$ cat src/rtl/seq_alu_if.sv
// seq_alu_if: request/result bundle between the instruction decoder (master)
// and the multi-cycle ALU (slave). Clock and reset stay as plain ports.
interface seq_alu_if #(
    parameter int WIDTH           = 8,
    parameter int INSTR_BIT_WIDTH = 5,
    parameter int FLAGS_COUNT     = 4
);
    logic                       Start;
    logic [INSTR_BIT_WIDTH-1:0] Instruction;
    logic [WIDTH-1:0]           InputA;
    logic [WIDTH-1:0]           InputB;
    logic [WIDTH-1:0]           ResultA;
    logic [WIDTH-1:0]           ResultB;
    logic [FLAGS_COUNT-1:0]     Flags;
    logic                       Busy;
    logic                       Done;

    modport master (
        output Start, Instruction, InputA, InputB,
        input  ResultA, ResultB, Flags, Busy, Done
    );

    modport slave (
        input  Start, Instruction, InputA, InputB,
        output ResultA, ResultB, Flags, Busy, Done
    );
endinterface

$ cat src/rtl/seq_alu.sv
// seq_alu: multi-cycle ALU with Start/Busy/Done handshake.
// MUL is an iterative shift-add engine, DIV a restoring divider; both take
// WIDTH cycles. Every other op (and DIV by zero) completes on the accept edge.
// Flags = {DivZero, Overflow, Carry, Zero}.
// Optional feature: define SEQ_ALU_FAST_MUL_EN to replace the iterative MUL
// with a single-cycle combinational multiplier (MUL_RUN is then not built).
module seq_alu #(
    parameter int WIDTH           = 8,
    parameter int INSTR_BIT_WIDTH = 5,
    parameter int FLAGS_COUNT     = 4
) (
    input  logic         Clk,
    input  logic         ResetN,
    seq_alu_if.slave     bus
);
    localparam int SH_W  = $clog2(WIDTH);
    localparam int CNT_W = SH_W + 1;
    localparam logic [CNT_W-1:0] CNT_LAST = CNT_W'(WIDTH);
    localparam logic [WIDTH-1:0] WIDTH_V  = WIDTH_V_INIT();

    localparam logic [INSTR_BIT_WIDTH-1:0] OP_ADD  = INSTR_BIT_WIDTH'(5'b00001);
    localparam logic [INSTR_BIT_WIDTH-1:0] OP_SUB  = INSTR_BIT_WIDTH'(5'b00010);
    localparam logic [INSTR_BIT_WIDTH-1:0] OP_MUL  = INSTR_BIT_WIDTH'(5'b00011);
    localparam logic [INSTR_BIT_WIDTH-1:0] OP_DIV  = INSTR_BIT_WIDTH'(5'b00100);
    localparam logic [INSTR_BIT_WIDTH-1:0] OP_SHL  = INSTR_BIT_WIDTH'(5'b00101);
    localparam logic [INSTR_BIT_WIDTH-1:0] OP_SHR  = INSTR_BIT_WIDTH'(5'b00110);
    localparam logic [INSTR_BIT_WIDTH-1:0] OP_ROL  = INSTR_BIT_WIDTH'(5'b00111);
    localparam logic [INSTR_BIT_WIDTH-1:0] OP_ROR  = INSTR_BIT_WIDTH'(5'b01000);
    localparam logic [INSTR_BIT_WIDTH-1:0] OP_AND  = INSTR_BIT_WIDTH'(5'b01001);
    localparam logic [INSTR_BIT_WIDTH-1:0] OP_XOR  = INSTR_BIT_WIDTH'(5'b01011);
    localparam logic [INSTR_BIT_WIDTH-1:0] OP_OR   = INSTR_BIT_WIDTH'(5'b01101);
    localparam logic [INSTR_BIT_WIDTH-1:0] OP_NAND = INSTR_BIT_WIDTH'(5'b01110);
    localparam logic [INSTR_BIT_WIDTH-1:0] OP_XNOR = INSTR_BIT_WIDTH'(5'b01111);
    localparam logic [INSTR_BIT_WIDTH-1:0] OP_GTH  = INSTR_BIT_WIDTH'(5'b10000);
    localparam logic [INSTR_BIT_WIDTH-1:0] OP_EQU  = INSTR_BIT_WIDTH'(5'b10001);

    // WIDTH always fits in WIDTH bits for WIDTH >= 2.
    function automatic logic [WIDTH-1:0] WIDTH_V_INIT();
        return WIDTH'(WIDTH);
    endfunction

    function automatic logic [FLAGS_COUNT-1:0] pack_flags(
        input logic dz, input logic ovf, input logic cy,
        input logic [WIDTH-1:0] ra, input logic [WIDTH-1:0] rb);
        return FLAGS_COUNT'({dz, ovf, cy, (ra == '0) && (rb == '0)});
    endfunction

`ifdef SEQ_ALU_FAST_MUL_EN
    typedef enum logic [1:0] {IDLE = 2'd0, DIV_RUN = 2'd2} state_t;
`else
    typedef enum logic [1:0] {IDLE = 2'd0, MUL_RUN = 2'd1, DIV_RUN = 2'd2} state_t;
`endif

    state_t                 state_q, state_d;
    logic [CNT_W-1:0]       cnt_q, cnt_d;
    // MUL: {partial product high, multiplier/low product}; DIV: {remainder, quotient}
    logic [2*WIDTH-1:0]     acc_q, acc_d;
    // MUL: multiplicand; DIV: divisor
    logic [WIDTH-1:0]       opnd_q, opnd_d;
    logic [WIDTH-1:0]       res_a_q, res_a_d, res_b_q, res_b_d;
    logic [FLAGS_COUNT-1:0] flags_q, flags_d;
    logic                   done_q, done_d;

    logic [WIDTH-1:0]       sc_a, sc_b;
    logic                   sc_c, sc_v, sc_dz;
    logic [WIDTH:0]         sum_ext, diff_ext;
    logic [SH_W-1:0]        rot_amt;
    logic [WIDTH:0]         div_shift, div_diff;
`ifdef SEQ_ALU_FAST_MUL_EN
    logic [2*WIDTH-1:0]     mul_full;
`else
    logic [WIDTH:0]         mul_sum;
`endif

    // Single-cycle datapath: result and flag candidates straight from the inputs
    always_comb begin
        sc_a     = '0;
        sc_b     = '0;
        sc_c     = 1'b0;
        sc_v     = 1'b0;
        sc_dz    = 1'b0;
        sum_ext  = {1'b0, bus.InputA} + {1'b0, bus.InputB};
        diff_ext = {1'b0, bus.InputA} - {1'b0, bus.InputB};
        rot_amt  = bus.InputB[SH_W-1:0];
`ifdef SEQ_ALU_FAST_MUL_EN
        mul_full = {{WIDTH{1'b0}}, bus.InputA} * {{WIDTH{1'b0}}, bus.InputB};
`endif
        case (bus.Instruction)
            OP_ADD: begin
                sc_a = sum_ext[WIDTH-1:0];
                sc_c = sum_ext[WIDTH];
                sc_v = (bus.InputA[WIDTH-1] == bus.InputB[WIDTH-1]) &&
                       (sum_ext[WIDTH-1] != bus.InputA[WIDTH-1]);
            end
            OP_SUB: begin
                sc_a = diff_ext[WIDTH-1:0];
                sc_c = diff_ext[WIDTH];
                sc_v = (bus.InputA[WIDTH-1] != bus.InputB[WIDTH-1]) &&
                       (diff_ext[WIDTH-1] != bus.InputA[WIDTH-1]);
            end
`ifdef SEQ_ALU_FAST_MUL_EN
            OP_MUL: begin
                sc_a = mul_full[WIDTH-1:0];
                sc_b = mul_full[2*WIDTH-1:WIDTH];
                sc_c = (sc_b != '0);
            end
`endif
            OP_DIV: begin
                // only the divide-by-zero case completes here
                sc_a  = '1;
                sc_b  = bus.InputA;
                sc_dz = 1'b1;
            end
            OP_SHL:  sc_a = (bus.InputB >= WIDTH_V) ? '0 : (bus.InputA << bus.InputB);
            OP_SHR:  sc_a = (bus.InputB >= WIDTH_V) ? '0 : (bus.InputA >> bus.InputB);
            OP_ROL:  sc_a = (bus.InputA << rot_amt) | (bus.InputA >> (WIDTH - int'(rot_amt)));
            OP_ROR:  sc_a = (bus.InputA >> rot_amt) | (bus.InputA << (WIDTH - int'(rot_amt)));
            OP_AND:  sc_a = bus.InputA & bus.InputB;
            OP_XOR:  sc_a = bus.InputA ^ bus.InputB;
            OP_OR:   sc_a = bus.InputA | bus.InputB;
            OP_NAND: sc_a = ~(bus.InputA & bus.InputB);
            OP_XNOR: sc_a = ~(bus.InputA ^ bus.InputB);
            OP_GTH:  sc_a = WIDTH'(bus.InputA > bus.InputB);
            OP_EQU:  sc_a = WIDTH'(bus.InputA == bus.InputB);
            default: ; // NOP and unassigned opcodes leave both results 0
        endcase
    end

    // Control FSM plus one iteration step of the MUL / DIV engines
    always_comb begin
        state_d   = state_q;
        cnt_d     = cnt_q;
        acc_d     = acc_q;
        opnd_d    = opnd_q;
        res_a_d   = res_a_q;
        res_b_d   = res_b_q;
        flags_d   = flags_q;
        done_d    = 1'b0;
        div_shift = acc_q[2*WIDTH-1:WIDTH-1];
        div_diff  = div_shift - {1'b0, opnd_q};
`ifndef SEQ_ALU_FAST_MUL_EN
        mul_sum   = {1'b0, acc_q[2*WIDTH-1:WIDTH]} + (acc_q[0] ? {1'b0, opnd_q} : '0);
`endif
        case (state_q)
            IDLE: begin
                if (bus.Start) begin
`ifndef SEQ_ALU_FAST_MUL_EN
                    if (bus.Instruction == OP_MUL) begin
                        acc_d   = {{WIDTH{1'b0}}, bus.InputB};
                        opnd_d  = bus.InputA;
                        cnt_d   = '0;
                        state_d = MUL_RUN;
                    end else
`endif
                    if (bus.Instruction == OP_DIV && bus.InputB != '0) begin
                        acc_d   = {{WIDTH{1'b0}}, bus.InputA};
                        opnd_d  = bus.InputB;
                        cnt_d   = '0;
                        state_d = DIV_RUN;
                    end else begin
                        res_a_d = sc_a;
                        res_b_d = sc_b;
                        flags_d = pack_flags(sc_dz, sc_v, sc_c, sc_a, sc_b);
                        done_d  = 1'b1;
                    end
                end
            end
`ifndef SEQ_ALU_FAST_MUL_EN
            MUL_RUN: begin
                // add multiplicand if multiplier LSB set, then shift right
                acc_d = {mul_sum, acc_q[WIDTH-1:1]};
                cnt_d = cnt_q + 1'b1;
                if (cnt_d == CNT_LAST) begin
                    res_a_d = acc_d[WIDTH-1:0];
                    res_b_d = acc_d[2*WIDTH-1:WIDTH];
                    flags_d = pack_flags(1'b0, 1'b0, acc_d[2*WIDTH-1:WIDTH] != '0,
                                         acc_d[WIDTH-1:0], acc_d[2*WIDTH-1:WIDTH]);
                    cnt_d   = '0;
                    done_d  = 1'b1;
                    state_d = IDLE;
                end
            end
`endif
            DIV_RUN: begin
                // restoring step: keep the subtraction only if it did not go negative
                if (div_diff[WIDTH])
                    acc_d = {div_shift[WIDTH-1:0], acc_q[WIDTH-2:0], 1'b0};
                else
                    acc_d = {div_diff[WIDTH-1:0], acc_q[WIDTH-2:0], 1'b1};
                cnt_d = cnt_q + 1'b1;
                if (cnt_d == CNT_LAST) begin
                    res_a_d = acc_d[WIDTH-1:0];
                    res_b_d = acc_d[2*WIDTH-1:WIDTH];
                    flags_d = pack_flags(1'b0, 1'b0, 1'b0,
                                         acc_d[WIDTH-1:0], acc_d[2*WIDTH-1:WIDTH]);
                    cnt_d   = '0;
                    done_d  = 1'b1;
                    state_d = IDLE;
                end
            end
            default: state_d = IDLE;
        endcase
    end

    // State and output registers; reset aborts any running operation
    always_ff @(posedge Clk or negedge ResetN) begin
        if (!ResetN) begin
            state_q <= IDLE;
            cnt_q   <= '0;
            acc_q   <= '0;
            opnd_q  <= '0;
            res_a_q <= '0;
            res_b_q <= '0;
            flags_q <= '0;
            done_q  <= 1'b0;
        end else begin
            state_q <= state_d;
            cnt_q   <= cnt_d;
            acc_q   <= acc_d;
            opnd_q  <= opnd_d;
            res_a_q <= res_a_d;
            res_b_q <= res_b_d;
            flags_q <= flags_d;
            done_q  <= done_d;
        end
    end

    assign bus.ResultA = res_a_q;
    assign bus.ResultB = res_b_q;
    assign bus.Flags   = flags_q;
    assign bus.Done    = done_q;
    assign bus.Busy    = (state_q != IDLE);
endmodule

$ cat src/flat_wrapper.sv
// flat-port wrapper written by rule: the top's interface ports become plain ports
module seq_alu_flat 
#(
    parameter int WIDTH           = 8,
    parameter int INSTR_BIT_WIDTH = 5,
    parameter int FLAGS_COUNT     = 4
)
  (Clk, ResetN, bus_Start, bus_Instruction, bus_InputA, bus_InputB, bus_ResultA, bus_ResultB, bus_Flags, bus_Busy, bus_Done);
  seq_alu_if #(.WIDTH(WIDTH), .INSTR_BIT_WIDTH(INSTR_BIT_WIDTH), .FLAGS_COUNT(FLAGS_COUNT)) bus_i ();
  input  logic Clk;
  input  logic ResetN;
  input wire logic [$bits(bus_i.Start)-1:0] bus_Start;
  input wire logic [$bits(bus_i.Instruction)-1:0] bus_Instruction;
  input wire logic [$bits(bus_i.InputA)-1:0] bus_InputA;
  input wire logic [$bits(bus_i.InputB)-1:0] bus_InputB;
  output wire logic [$bits(bus_i.ResultA)-1:0] bus_ResultA;
  output wire logic [$bits(bus_i.ResultB)-1:0] bus_ResultB;
  output wire logic [$bits(bus_i.Flags)-1:0] bus_Flags;
  output wire logic [$bits(bus_i.Busy)-1:0] bus_Busy;
  output wire logic [$bits(bus_i.Done)-1:0] bus_Done;
  assign bus_i.Start = bus_Start;
  assign bus_i.Instruction = bus_Instruction;
  assign bus_i.InputA = bus_InputA;
  assign bus_i.InputB = bus_InputB;
  assign bus_ResultA = bus_i.ResultA;
  assign bus_ResultB = bus_i.ResultB;
  assign bus_Flags = bus_i.Flags;
  assign bus_Busy = bus_i.Busy;
  assign bus_Done = bus_i.Done;
  seq_alu #(.WIDTH(WIDTH), .INSTR_BIT_WIDTH(INSTR_BIT_WIDTH), .FLAGS_COUNT(FLAGS_COUNT)) u_core (.Clk(Clk), .ResetN(ResetN), .bus(bus_i));
endmodule
$ cat config.mk
export PLATFORM = ihp-sg13g2
export DESIGN_NAME = seq_alu_flat
export DESIGN_NICKNAME = d
export VERILOG_FILES = /design/src/rtl/seq_alu_if.sv /design/src/rtl/seq_alu.sv /design/src/flat_wrapper.sv
export SDC_FILE = /design/constraint.sdc
export NUM_CORES = 1
export LEC_CHECK = 0
export ABC_CLOCK_PERIOD_IN_PS = 3700
export BUFFER_PORTS_ARGS = -buffer_cell sg13g2_buf_2
export CAP_MARGIN = 20
export CORE_MARGIN = 22
export CORE_UTILIZATION = 50
export DETAILED_ROUTE_END_ITERATION = 10
export HOLD_SLACK_MARGIN = 0.05
export PLACE_DENSITY = 0.72
export SLEW_MARGIN = 5
export SYNTH_ARGS = -nofsm -noshare
export SYNTH_HDL_FRONTEND = slang
export SYNTH_SLANG_ARGS = --single-unit
export TNS_END_PERCENT = 30
$ cat constraint.sdc
create_clock -name Clk -period 3.7 [get_ports Clk]
set_input_delay 0.37 -clock Clk [delete_from_list [all_inputs] [get_ports Clk]]
set_output_delay 0.37 -clock Clk [all_outputs]
set_load 0.02 [all_outputs]
# Word level (Yosys, flattened, before mapping)

Cells that the tools add are included.

Register bits after elaboration: 51
Bits of input ports: 24
Output and inout port bits: 22

$add $sub $neg: 6
Order comparisons: 2
Eq/ne operators: 30
Shifts and indexed selects: 6
Mux-type cells: 49
Bitwise logic cells: 7
Reductions and logical operators: 25

Operators by type and width:

| kind                 | count |
|---|---|
| $mux W8              | 16 |
| $pmux W8 S14         | 1 |
| $mux W16             | 5 |
| $logic_not A8 Y1     | 6 |
| $pmux W16 S3         | 1 |
| $pmux W8 S3          | 2 |
| $mux W4              | 9 |
| $shl A8 B32 Y8       | 1 |
| $shr A8 B32 Y8       | 1 |
| $eq A5 B4 Y1 const B | 6 |
| $or A8 B8 Y8         | 3 |
| $eq A5 B3 Y1 const B | 4 |
| $not A8 Y8           | 2 |
| $reduce_bool A8 Y1   | 2 |
| $pmux W4 S3          | 1 |
| $reduce_and A3 Y1    | 4 |
| $eq A5 B2 Y1 const B | 2 |
| $eq A5 B5 Y1 const B | 2 |
| $add A8 B8 Y9        | 1 |
| $add A8 B9 Y9        | 1 |
| $sub A8 B8 Y9        | 1 |
| $sub A9 B8 Y9        | 1 |
| $and A8 B8 Y8        | 1 |
| $eq A8 B8 Y1         | 1 |
| 29 further kinds     | 51 |

# Longest topological paths before layout

Gate-level depths: netlist (run 1).

Depth after elaboration: 10
Mapped depth: 13
Gate-level depth less buffers: 10

# Least setup slack after synthesis (run 1)

Ideal clock, no wire load.

Path type: input-to-reg
Start point: in bus_InputA[4]
End point: reg u_core.flags_q[0], in the netlist u_core.bus.Flags[0]
Setup time: 123 ps
Arrival time: 1841 ps
Data required time: 3577 ps
Slack: 1736 ps
Stages: 11
Buffers on the path: 1
Cells stage by stage: buf_1 -> nand2b_1 -> nand3_1 -> a221oi_1 -> o21ai_1 -> a21oi_2 -> mux2_1 -> or4_2 -> nor4_1 -> nor4_1 -> a21oi_1

Longest elaborated chain between the ends: 9

Ends and longest elaborated chain:

| element                                               | RTL line           | text |
|---|---|---|
| start: declaration                                    | flat_wrapper.sv:14 | `input wire logic [$bits(bus_i.InputA)-1:0] bus_InputA;` |
| branches (longest 4 deep; another with $sub A8 B8 Y9) | --                 |  |
| $logic_and A1 B1 Y1 *                                 | seq_alu.sv:45      | `return FLAGS_COUNT'({dz, ovf, cy, (ra == '0) && (rb == '0)});` |
| $mux W4 *                                             | seq_alu.sv:155     | `if (bus.Instruction == OP_DIV && bus.InputB != '0) begin` |
| $mux W4 *                                             | seq_alu.sv:148     | `if (bus.Instruction == OP_MUL) begin` |
| $mux W4 *                                             | seq_alu.sv:146     | `if (bus.Start) begin` |
| $pmux W4 S3 *                                         | seq_alu.sv:144     | `case (state_q)` |
| end signal: assignment                                | seq_alu.sv:223     | `flags_q <= flags_d;` |
| end: declaration                                      | seq_alu.sv:61      | `logic [FLAGS_COUNT-1:0] flags_q, flags_d;` |

Mark *: on every way between the ends. The select of a mux whose other input is x is not followed.
A chain may end at the register's enable or synchronous reset.

# Worst setup path in the final report (run 1)

Start point: in bus_Instruction[4]
End point: reg u_core.flags_q[0], in the netlist u_core.bus.Flags[0]

Longest elaborated chain between the ends: 8

Ends and longest elaborated chain:

| element                                        | RTL line           | text |
|---|---|---|
| start: declaration                             | flat_wrapper.sv:13 | `input wire logic [$bits(bus_i.Instruction)-1:0] bus_Instruction;` |
| $eq A5 B5 Y1 (tied with other cells)           | seq_alu.sv:88      | `case (bus.Instruction)` |
| $pmux W8 S14 / $mux W8 (equally long branches) | seq_alu.sv:88      |  |
| $logic_not A8 Y1                               | seq_alu.sv:45      |  |
| $logic_and A1 B1 Y1                            | seq_alu.sv:45      |  |
| $mux W4                                        | seq_alu.sv:155     |  |
| $mux W4                                        | seq_alu.sv:148     |  |
| $mux W4                                        | seq_alu.sv:146     |  |
| $pmux W4 S3                                    | seq_alu.sv:144     |  |

Parallel ways exist; a longest one is shown, timed or not. The select of a mux whose other input is x is not followed.

==> flow_summary.json, run 1 <==
{
  "status": "completed",
  "r2r_start": "u_core.opnd_q[0]",
  "cts_buffer_depth": 2,
  "fin_util_pct": 51.5,
  "multiInputGateArea_um2": 7220,
  "num-nets-final": 954,
  "avgSynthCellArea_um2": 12.5,
  "cp.required_ns": 3.76,
  "ys_seq_area_share_pct": 22.7,
  "hold_path_class": "reg2reg",
  "final_common_cell": "o21ai_1",
  "grt_max_degree": 9,
  "syn_to_final_growth_pct": 1.90,
  "cts_tree": "built",
  "rows": 39,
  "drv_fanout": 0,
  "ys_warn_count": 1,
  "dieArea_um2": 37000,
  "wl_metal4_um": 2180,
  "clkLatencyLatePin_ns": 0.18,
  "routabilityCongestion": 0.569,
  "hpwl_um": 21700,
  "synthDistinctLibCells": 37,
  "grt_pass1_vias": 6426,
  "finalMaxSlewViolations": 0,
  "startpoint": "bus_Instruction[4]",
  "crit_top_cell": "nor4_1",
  "diodes": 0,
  "cap_violations": 0,
  "cts_root_buf": "buf_8",
  "overflow": 0,
  "synth_seq_cells": 51,
  "synth_ff_type": "dfrbpq_1",
  "cp_max_fo": 8,
  "regArea_um2": 2500,
  "nWellTaps": 0,
  "syn-num-nets": 904,
  "grt_usage_pct": 9.76,
  "antenna_found_initial": 0,
  "fp.dieW_um": 192,
  "max_stage_delay_ns": 0.60,
  "wire_per_inst_um": 28.9,
  "io_pins": 46,
  "start_kind": "input port",
  "slew_headroom_pct": 74.0,
  "ir_drop_mv": 5.01,
  "hold-worst-slack_ns": 0.275,
  "crit_slowest_cell": "nor3_1",
  "finalSetupViolations": 0,
  "synthCells": 880,
  "worstSetupPathType": "in2reg",
  "dp_cells": 919,
  "hp-start": "u_core.cnt_q[3]",
  "skew_ns": 0.00280,
  "finalCriticalPeriod_ns": 2.35,
  "wl_metal3_um": 12100,
  "end_kind": "flip-flop",
  "syn_area_um2": 11000,
  "viasPerCell": 7.27,
  "setup_slack_ns": 1.35,
  "fmax_mhz": 426,
  "clk_pin_slew_ns": 0.03,
  "first_iter_violations": 605,
  "grt_pass1_wl_um": 42100,
  "start_util_pct": 50.5,
  "ant_nets": 0,
  "wl_metal2_um": 12700,
  "stdcell_count": 933,
  "dr.pass1.iters": 5,
  "power_density_nw_per_um2": 174,
  "crit_chain": "buf_2 > buf_1 > nand2b_1 > nor3_1 > nand4_1 > a22oi_1 > nor4_1 > and4_1 > nand4_1 > nor4_1 > nor4_1 > a21oi_1",
  "postCtsSetupBuffers": 0,
  "fp.coreArea_um2": 21800,
  "postCtsResizedCells": 0,
  "pre_cts_ws_ns": 1.24,
  "power.leakage_nw": 691,
  "vias": 6784,
  "drc": 0,
  "cts_hold_buffers": 0,
  "die_y_um": 192,
  "period_share_pct": 63.5,
  "finalSetupTns_ns": 0,
  "htreeDepth": 3,
  "clock_sinks": 51,
  "rsz0062_at_grt": "no",
  "critPathArrivalTime_ns": 2.40,
  "fill_cells": 1389,
  "cts_buffers": 9,
  "hold_violations": 0,
  "wl_um": 27000,
  "layout_common_cells": "o21ai_1 (94), nor2_1 (90), buf_1 (89)",
  "drive_above_1_share_pct": 7.07,
  "portBuffers": 45,
  "worstMarginPinSlew_ns": 0.652
}
cell usage after synthesis, types with 7 or more instances:
cell	number	area share (%)
a21o_1	15	1.7
a21oi_1	61	5.0
a221oi_1	16	2.1
a22oi_1	36	3.5
and2_1	17	1.4
and3_1	9	1.0
buf_1	38	2.5
buf_2	30	2.5
buf_4	11	1.5
buf_8	16	3.4
dfrbpq_1	51	23
inv_1	33	1.6
mux2_1	34	5.6
nand2_1	65	4.3
nand2b_1	29	2.4
nand3_1	46	3.8
nand3b_1	7	0.81
nand4_1	23	2.3
nor2_1	90	5.9
nor2b_1	27	2.2
nor3_1	24	2.0
nor4_1	22	2.2
o21ai_1	94	7.7
or2_1	12	0.99
xnor2_1	35	4.6
area by class of cell:
| class | count | area share (%) |
|---|---|---|
| repair buffers | 134 | 9.40 |
| clock inverters | 5 | 0.243 |
| inverters | 36 | 1.80 |
| flip-flops and latches | 51 | 22.3 |
| clock buffers | 9 | 1.89 |
| multi-input cells | 698 | 64.4 |
layer usage:
layer / track usage (%) / vias to the layer above / part of all wire, %
Metal5: 0 / - / 0.20
Metal4: 0.649 / 9 / 8.1
Metal3: 15.5 / 348 / 45
Metal2: 23.9 / 3173 / 47
Metal1: - / 3254 / -
kinds of logic (layout without fill, tap and decap cells):
kind of cell	Yosys count	in the layout	share of synthesized area, %
buffers and inverters	131	184	11.7
and+or+nand+nor	396	396	32.5
xor gates and xnor gates	39	39	5.14
DFF	51	51	22.7
muxes	40	40	7.68
AOI/OAI and AO/OA	223	223	20.3
sequential cells by signal (all words and copies together), names as in the netlist:
signal and cells:
u_core.acc_q 16, u_core.bus.Done 1, u_core.bus.Flags 4, u_core.bus.ResultA 8, u_core.bus.ResultB 8, u_core.cnt_q 4, u_core.opnd_q 8, u_core.state_q 2
path summary, 6_finish.rpt:
check / to / slack, ns / cells past startpoint
setup / recovery: u_core.bus.Flags[0] / 1.35 / 12
hold / removal: u_core.cnt_q[3] / 0.27 / 1
setup reg to reg: u_core.bus.Flags[0] / 1.52 / 10
hold reg to reg: u_core.cnt_q[3] / 0.27 / 1
max in group asynchronous: u_core.bus.ResultA[1] / 2.49 / 4
min in group asynchronous: u_core.opnd_q[5] / 0.41 / 1
report_power, final:
group	internal (mW)	switching (mW)
Sequential	0.878	0.0814
Clock	0.183	0.142
Combinational	0.275	0.391
Total	1.34	0.615
worst max-delay path: cells and delay by family:
family                 cells  cell delay, ns
buffers and inverters      2            0.19
and+or+nand+nor            8            1.66
AOI/OAI and AO/OA          2            0.17
per-stage QoR:
| step | power (mW) | cell area [um^2] |
|---|---|---|
| detailed placement | 1.61 | 11000 |
| floorplan | 1.55 | 11000 |
| global placement | 1.61 | 11000 |
| CTS | 1.94 | 11200 |
| finish | 1.95 | 11200 |
| global route | 2.05 | 11200 |
Note: power is estimated with default switching activity, not from simulation.
==> run 2: changes to the inputs <==
ABC_CLOCK_PERIOD_IN_PS = 2200   (was 3700)
clock period = 2.2 ns   (was 3.7 ns; I/O delays follow)
==> run 2 against run 1 <==
Against the previous run: power increased by 70%; critical path depth decreased by 2; worst hold slack got worse by 0.015 ns; clock skew increased by 0.0052 ns; non-clock buffer count increased by 35; clock power increased by 70%; via count increased by 1.7%; die area unchanged; clock-buffer cell count unchanged; largest power group unchanged.
==> flow_summary.json, run 2 (synthesis results as in run 1) <==
{
  "status": "completed",
  "multiInputGateArea_um2": 7220,
  "dp_cells": 952,
  "portBuffers": 45,
  "worstSetupPathType": "reg2reg",
  "fill_cells": 1349,
  "power_density_nw_per_um2": 287,
  "finalPower_mw": 3.32,
  "period_share_pct": 93.5,
  "largest_reg_flops": 16,
  "rrSetupSlack_ns": 0.14,
  "ir_drop_mv": 3.81,
  "drv_fanout": 0,
  "cts_root_buf": "buf_8",
  "ant_nets": 0,
  "dieArea_um2": 37000,
  "cts_buffers": 9,
  "drive_above_1_share_pct": 8.99,
  "antenna_found_initial": 0,
  "grt_usage_pct": 9.84,
  "slew_headroom_pct": 83.9,
  "final_common_cell": "buf_1",
  "p_sw_mw": 1.04,
  "finalSetupViolations": 0,
  "swShare_pct": 31.5,
  "cts_hold_buffers": 0,
  "critPathArrivalTime_ns": 2.10,
  "syn_to_final_growth_pct": 5.23,
  "combPwrFrac_pct": 34.7,
  "finalSetupTns_ns": 0,
  "wl_um": 27200,
  "stdcell_count": 968,
  "finalCriticalPeriod_ns": 2.06,
  "io_pins": 46,
  "cap_violations": 0,
  "worstMarginPinSlew_ns": 0.404,
  "fin_util_pct": 53.1,
  "diodes": 0,
  "routabilityCongestion": 0.565,
  "rr_worst_depth": 10,
  "die_y_um": 192,
  "cts_tree": "built",
  "start_util_pct": 50.5,
  "regMostFlops": "u_core.acc_q",
  "cp.required_ns": 2.24,
  "fp.dieW_um": 192,
  "end_kind": "flip-flop",
  "p_int_mw": 2.28,
  "clock_sinks": 51,
  "hold_violations": 0,
  "grt_max_degree": 9,
  "cp_max_fo": 7,
  "hold_path_class": "in2async",
  "rows": 39,
  "dr.pass1.iters": 4,
  "fmax_mhz": 486,
  "overflow": 0,
  "nWellTaps": 0,
  "skew_ns": 0.00801,
  "layout_common_cells": "buf_1 (103), o21ai_1 (94), nor2_1 (90)",
  "drc": 0,
  "wire_per_inst_um": 28.1,
  "grt_pass1_wl_um": 42200,
  "fp.coreArea_um2": 21800,
  "clkLatencyLatePin_ns": 0.18,
  "power.share.clock_pct": 16.7,
  "num-nets-final": 989,
  "cts_buffer_depth": 2,
  "viasPerCell": 7.13,
  "finalMaxSlewViolations": 0,
  "clk_pin_slew_ns": 0.03,
  "vias": 6901,
  "hpwl_um": 22100,
  "regArea_um2": 2500,
  "start_kind": "flip-flop",
  "first_iter_violations": 693,
  "htreeDepth": 3,
  "reg2reg_to": "u_core.bus.ResultB[5]",
  "grt_pass1_vias": 6433,
  "r2r_start": "u_core.acc_q[8]",
  "power.leakage_nw": 680,
  "seqPwrFrac_pct": 48.6,
  "rsz0062_at_grt": "no"
}
-- run 2: cell types whose count changed in the layout (fill, tap and decap cells not counted) --
cell | before | now
buf_4 | 0 | 3
buf_1 | 89 | 103
buf_8 | 9 | 13
buf_2 | 45 | 59
-- run 2: power by group through the flow --
stage	logic (mW)	clock network, mW	registers (mW)
final	1.15	0.555	1.62
after global placement	1.10	0	1.62
after detailed placement	1.12	0	1.62
after floorplan	1.04	0	1.56
after CTS	1.12	0.564	1.61
after global routing	1.26	0.598	1.63
-- run 2: area by class of cell --
type	count	area share (%)
Clock inverter	5	0.235
Inverter	36	1.74
Multi-Input combinational cell	698	62.4
Sequential cell	51	21.6
Timing Repair Buffer	169	12.3
Clock buffer	9	1.83
-- run 2: per-layer routing --
metal	part of all wire, %	routed length (um)	global-route usage (%)
Metal2	47	12700	24.2
Metal3	45	12200	15.7
Metal4	8.3	2260	0.441
Metal5	0.19	52	0
-- run 2: per-stage QoR --
| stage | hold slack (ns) | cell area [um^2] | setup slack (ns) |
|---|---|---|---|
| 6_report | 0.260 | 11600 | 0.143 |
| 2_1_floorplan | 0.257 | 11000 | 0.386 |
| 4_1_cts | 0.254 | 11600 | 0.143 |
| 3_3_place_gp | 0.267 | 11300 | 0.107 |
| 5_1_grt | 0.253 | 11600 | 0.00696 |
| 3_5_place_dp | 0.275 | 11300 | 0.115 |
-- run 2: worst max-delay path by stage --
stage / to / slack [ns] / startpoint
6_report: u_core.bus.ResultB[5] / 0.14 / u_core.acc_q[8]
5_1_grt: u_core.bus.Flags[1] / 0.007 / u_core.acc_q[8]
4_1_cts: u_core.bus.ResultB[5] / 0.14 / u_core.acc_q[8]
3_5_place_dp: u_core.bus.Flags[0] / 0.11 / bus_InputB[0]
3_3_place_gp: u_core.bus.Flags[0] / 0.11 / bus_InputB[0]
2_1_floorplan: u_core.bus.Flags[0] / 0.39 / bus_InputA[4]
-- run 2: critical path, stage by stage, from the launching register on --
cell,delay [ns]
dfrbpq_1,0.24
nor2b_1,0.15
a221oi_1,0.06
a21o_1,0.16
a221oi_1,0.32
or4_1,0.18
nand3_1,0.29
nor2_1,0.15
xnor2_1,0.12
a22oi_1,0.13
o21ai_1,0.12
-- run 2: repair_timing --
item / 4_1_cts / 5_1_grt
setup buffers: 0 / 2
endpoints found under the setup margin: 0 / 3
resized for setup: 0 / 0
==> run 3: changes to the inputs <==
ABC_CLOCK_PERIOD_IN_PS = 2000   (was 2200)
clock period = 2 ns   (was 2.2 ns; I/O delays follow)
==> run 3 against run 2 <==
Against the previous run: via count rose by 1.9%; flip-flop and latch count did not move; die area did not move; critical endpoint is now u_core.bus.Flags[0]; highest routed layer unchanged.
==> flow_summary.json, run 3 (synthesis results as in run 1) <==
{
  "path_buf_inv": 5,
  "crit_chain": "buf_2 > buf_8 > buf_8 > buf_2 > inv_1 > a221oi_1 > nor4_1 > nor4_1 > and4_1 > nand4_1 > nor4_1 > nor4_1 > a21oi_1",
  "ir_drop_mv": 4.53,
  "routabilityCongestion": 0.540,
  "seqPwrFrac_pct": 46.8,
  "drc": 0,
  "start_util_pct": 50.5,
  "layout_common_cells": "buf_1 (112), o21ai_1 (94), nor2_1 (90)",
  "crit_path_end": "u_core.bus.Flags[0]",
  "grt_usage_pct": 9.99,
  "clock_sinks": 51,
  "finalSetupViolations": 0,
  "status": "completed",
  "drv_fanout": 0,
  "viasPerCell": 7.01,
  "hold_violations": 0,
  "worstSetupPathType": "in2reg",
  "fmax_mhz": 525,
  "rows": 39,
  "p_sw_mw": 1.18,
  "fp.coreArea_um2": 21800,
  "power.share.clock_pct": 15.9,
  "wl_um": 28000,
  "largest_reg_flops": 16,
  "dr.pass1.iters": 5,
  "die_y_um": 192,
  "grt_pass1_vias": 6501,
  "rr_worst_depth": 13,
  "crit_slowest_cell": "nor4_1",
  "first_iter_violations": 616,
  "cts_hold_buffers": 0,
  "slew_headroom_pct": 86.5,
  "path_depth": 13,
  "power_density_nw_per_um2": 315,
  "io_pins": 46,
  "final_common_cell": "buf_1",
  "dieArea_um2": 37000,
  "syn_to_final_growth_pct": 8.69,
  "power.leakage_nw": 660,
  "ant_nets": 0,
  "grt_max_degree": 9,
  "cap_violations": 0,
  "crit_top_cell": "nor4_1",
  "finalCriticalPeriod_ns": 1.90,
  "stdcell_count": 1002,
  "finalMaxSlewViolations": 0,
  "pre_cts_ws_ns": -0.0207,
  "skew_ns": 0.00446,
  "clk_pin_slew_ns": 0.03,
  "nWellTaps": 0,
  "worstMarginPinSlew_ns": 0.338,
  "r2r_start": "u_core.acc_q[8]",
  "start_kind": "input port",
  "crit_family": "simple AND/OR/NAND/NOR gates",
  "period_share_pct": 95.2,
  "fp.dieW_um": 192,
  "cp.required_ns": 2.05,
  "fin_util_pct": 54.9,
  "reg2reg_to": "u_core.bus.Flags[0]",
  "hpwl_um": 22700,
  "rrSetupSlack_ns": 0.12,
  "diodes": 0,
  "clkLatencyLatePin_ns": 0.18,
  "cts_buffer_depth": 2,
  "cts_buffers": 9,
  "startpoint": "bus_InputB[0]",
  "end_kind": "flip-flop",
  "portBuffers": 45,
  "hold_path_class": "in2async",
  "regMostFlops": "u_core.acc_q",
  "cts_tree": "built",
  "htreeDepth": 3,
  "antenna_found_initial": 0,
  "vias": 7029,
  "drive_above_1_share_pct": 11.7,
  "stdcell_area_um2": 12000,
  "grt_pass1_wl_um": 43000,
  "overflow": 0,
  "cts_root_buf": "buf_8",
  "num-nets-final": 1023,
  "cp_max_fo": 8,
  "swShare_pct": 31.3,
  "critPathArrivalTime_ns": 1.96,
  "setup_slack_ns": 0.0963,
  "max_stage_delay_ns": 0.27,
  "placed_area_um2": 11600,
  "wire_per_inst_um": 27.9,
  "combPwrFrac_pct": 37.3,
  "dp_cells": 979,
  "p_int_mw": 2.59
}
run 3: what timing repair did:
action	4_1_cts	5_1_grt
gates resized for setup	0	8
setup buffers	0	9
setup endpoints to repair	0	16
run 3: how the worst min path moves through the flow:
stage | slack [ns] | startpoint | endpoint
2_1_floorplan | 0.26 | u_core.cnt_q[3] | u_core.cnt_q[3]
3_3_place_gp | 0.27 | u_core.cnt_q[3] | u_core.cnt_q[3]
3_5_place_dp | 0.27 | u_core.cnt_q[3] | u_core.cnt_q[3]
4_1_cts | 0.27 | bus_Start | u_core.state_q[0]
5_1_grt | 0.28 | ResetN | u_core.bus.Done
6_report | 0.28 | ResetN | u_core.bus.Done
run 3: power groups by stage:
| stage | Combinational, mW | Clock [mW] | Sequential (mW) |
|---|---|---|---|
| 2_1_floorplan | 1.15 | 0 | 1.72 |
| 3_3_place_gp | 1.30 | 0 | 1.77 |
| 3_5_place_dp | 1.32 | 0 | 1.77 |
| 4_1_cts | 1.33 | 0.608 | 1.76 |
| 5_1_grt | 1.54 | 0.643 | 1.78 |
| 6_report | 1.40 | 0.599 | 1.76 |
run 3: final cells by class:
cell class	instances	area (um^2)
Clock inverter	5	27.2
Fill cell	1332	9830
Multi-Input combinational cell	698	7260
Timing Repair Buffer	203	1760
Clock buffer	9	212
Inverter	36	201
Sequential cell	51	2500
run 3: layer usage:
layer   global-route usage [%]  wire (um)  vias up
Metal5                       0         84        -
Metal4                   0.306       2520       10
Metal3                    15.4      12200      439
Metal2                    25.4      13100     3193
Metal1                       -          -     3387
run 3: metrics by stage:
step,hold slack [ns],setup TNS (ns),total power [mW]
after global routing,0.278,-0.0261,3.96
after global placement,0.267,0,3.07
after CTS,0.274,0,3.70
after floorplan,0.257,0,2.87
after detailed placement,0.271,-0.0207,3.09
final,0.275,0,3.76
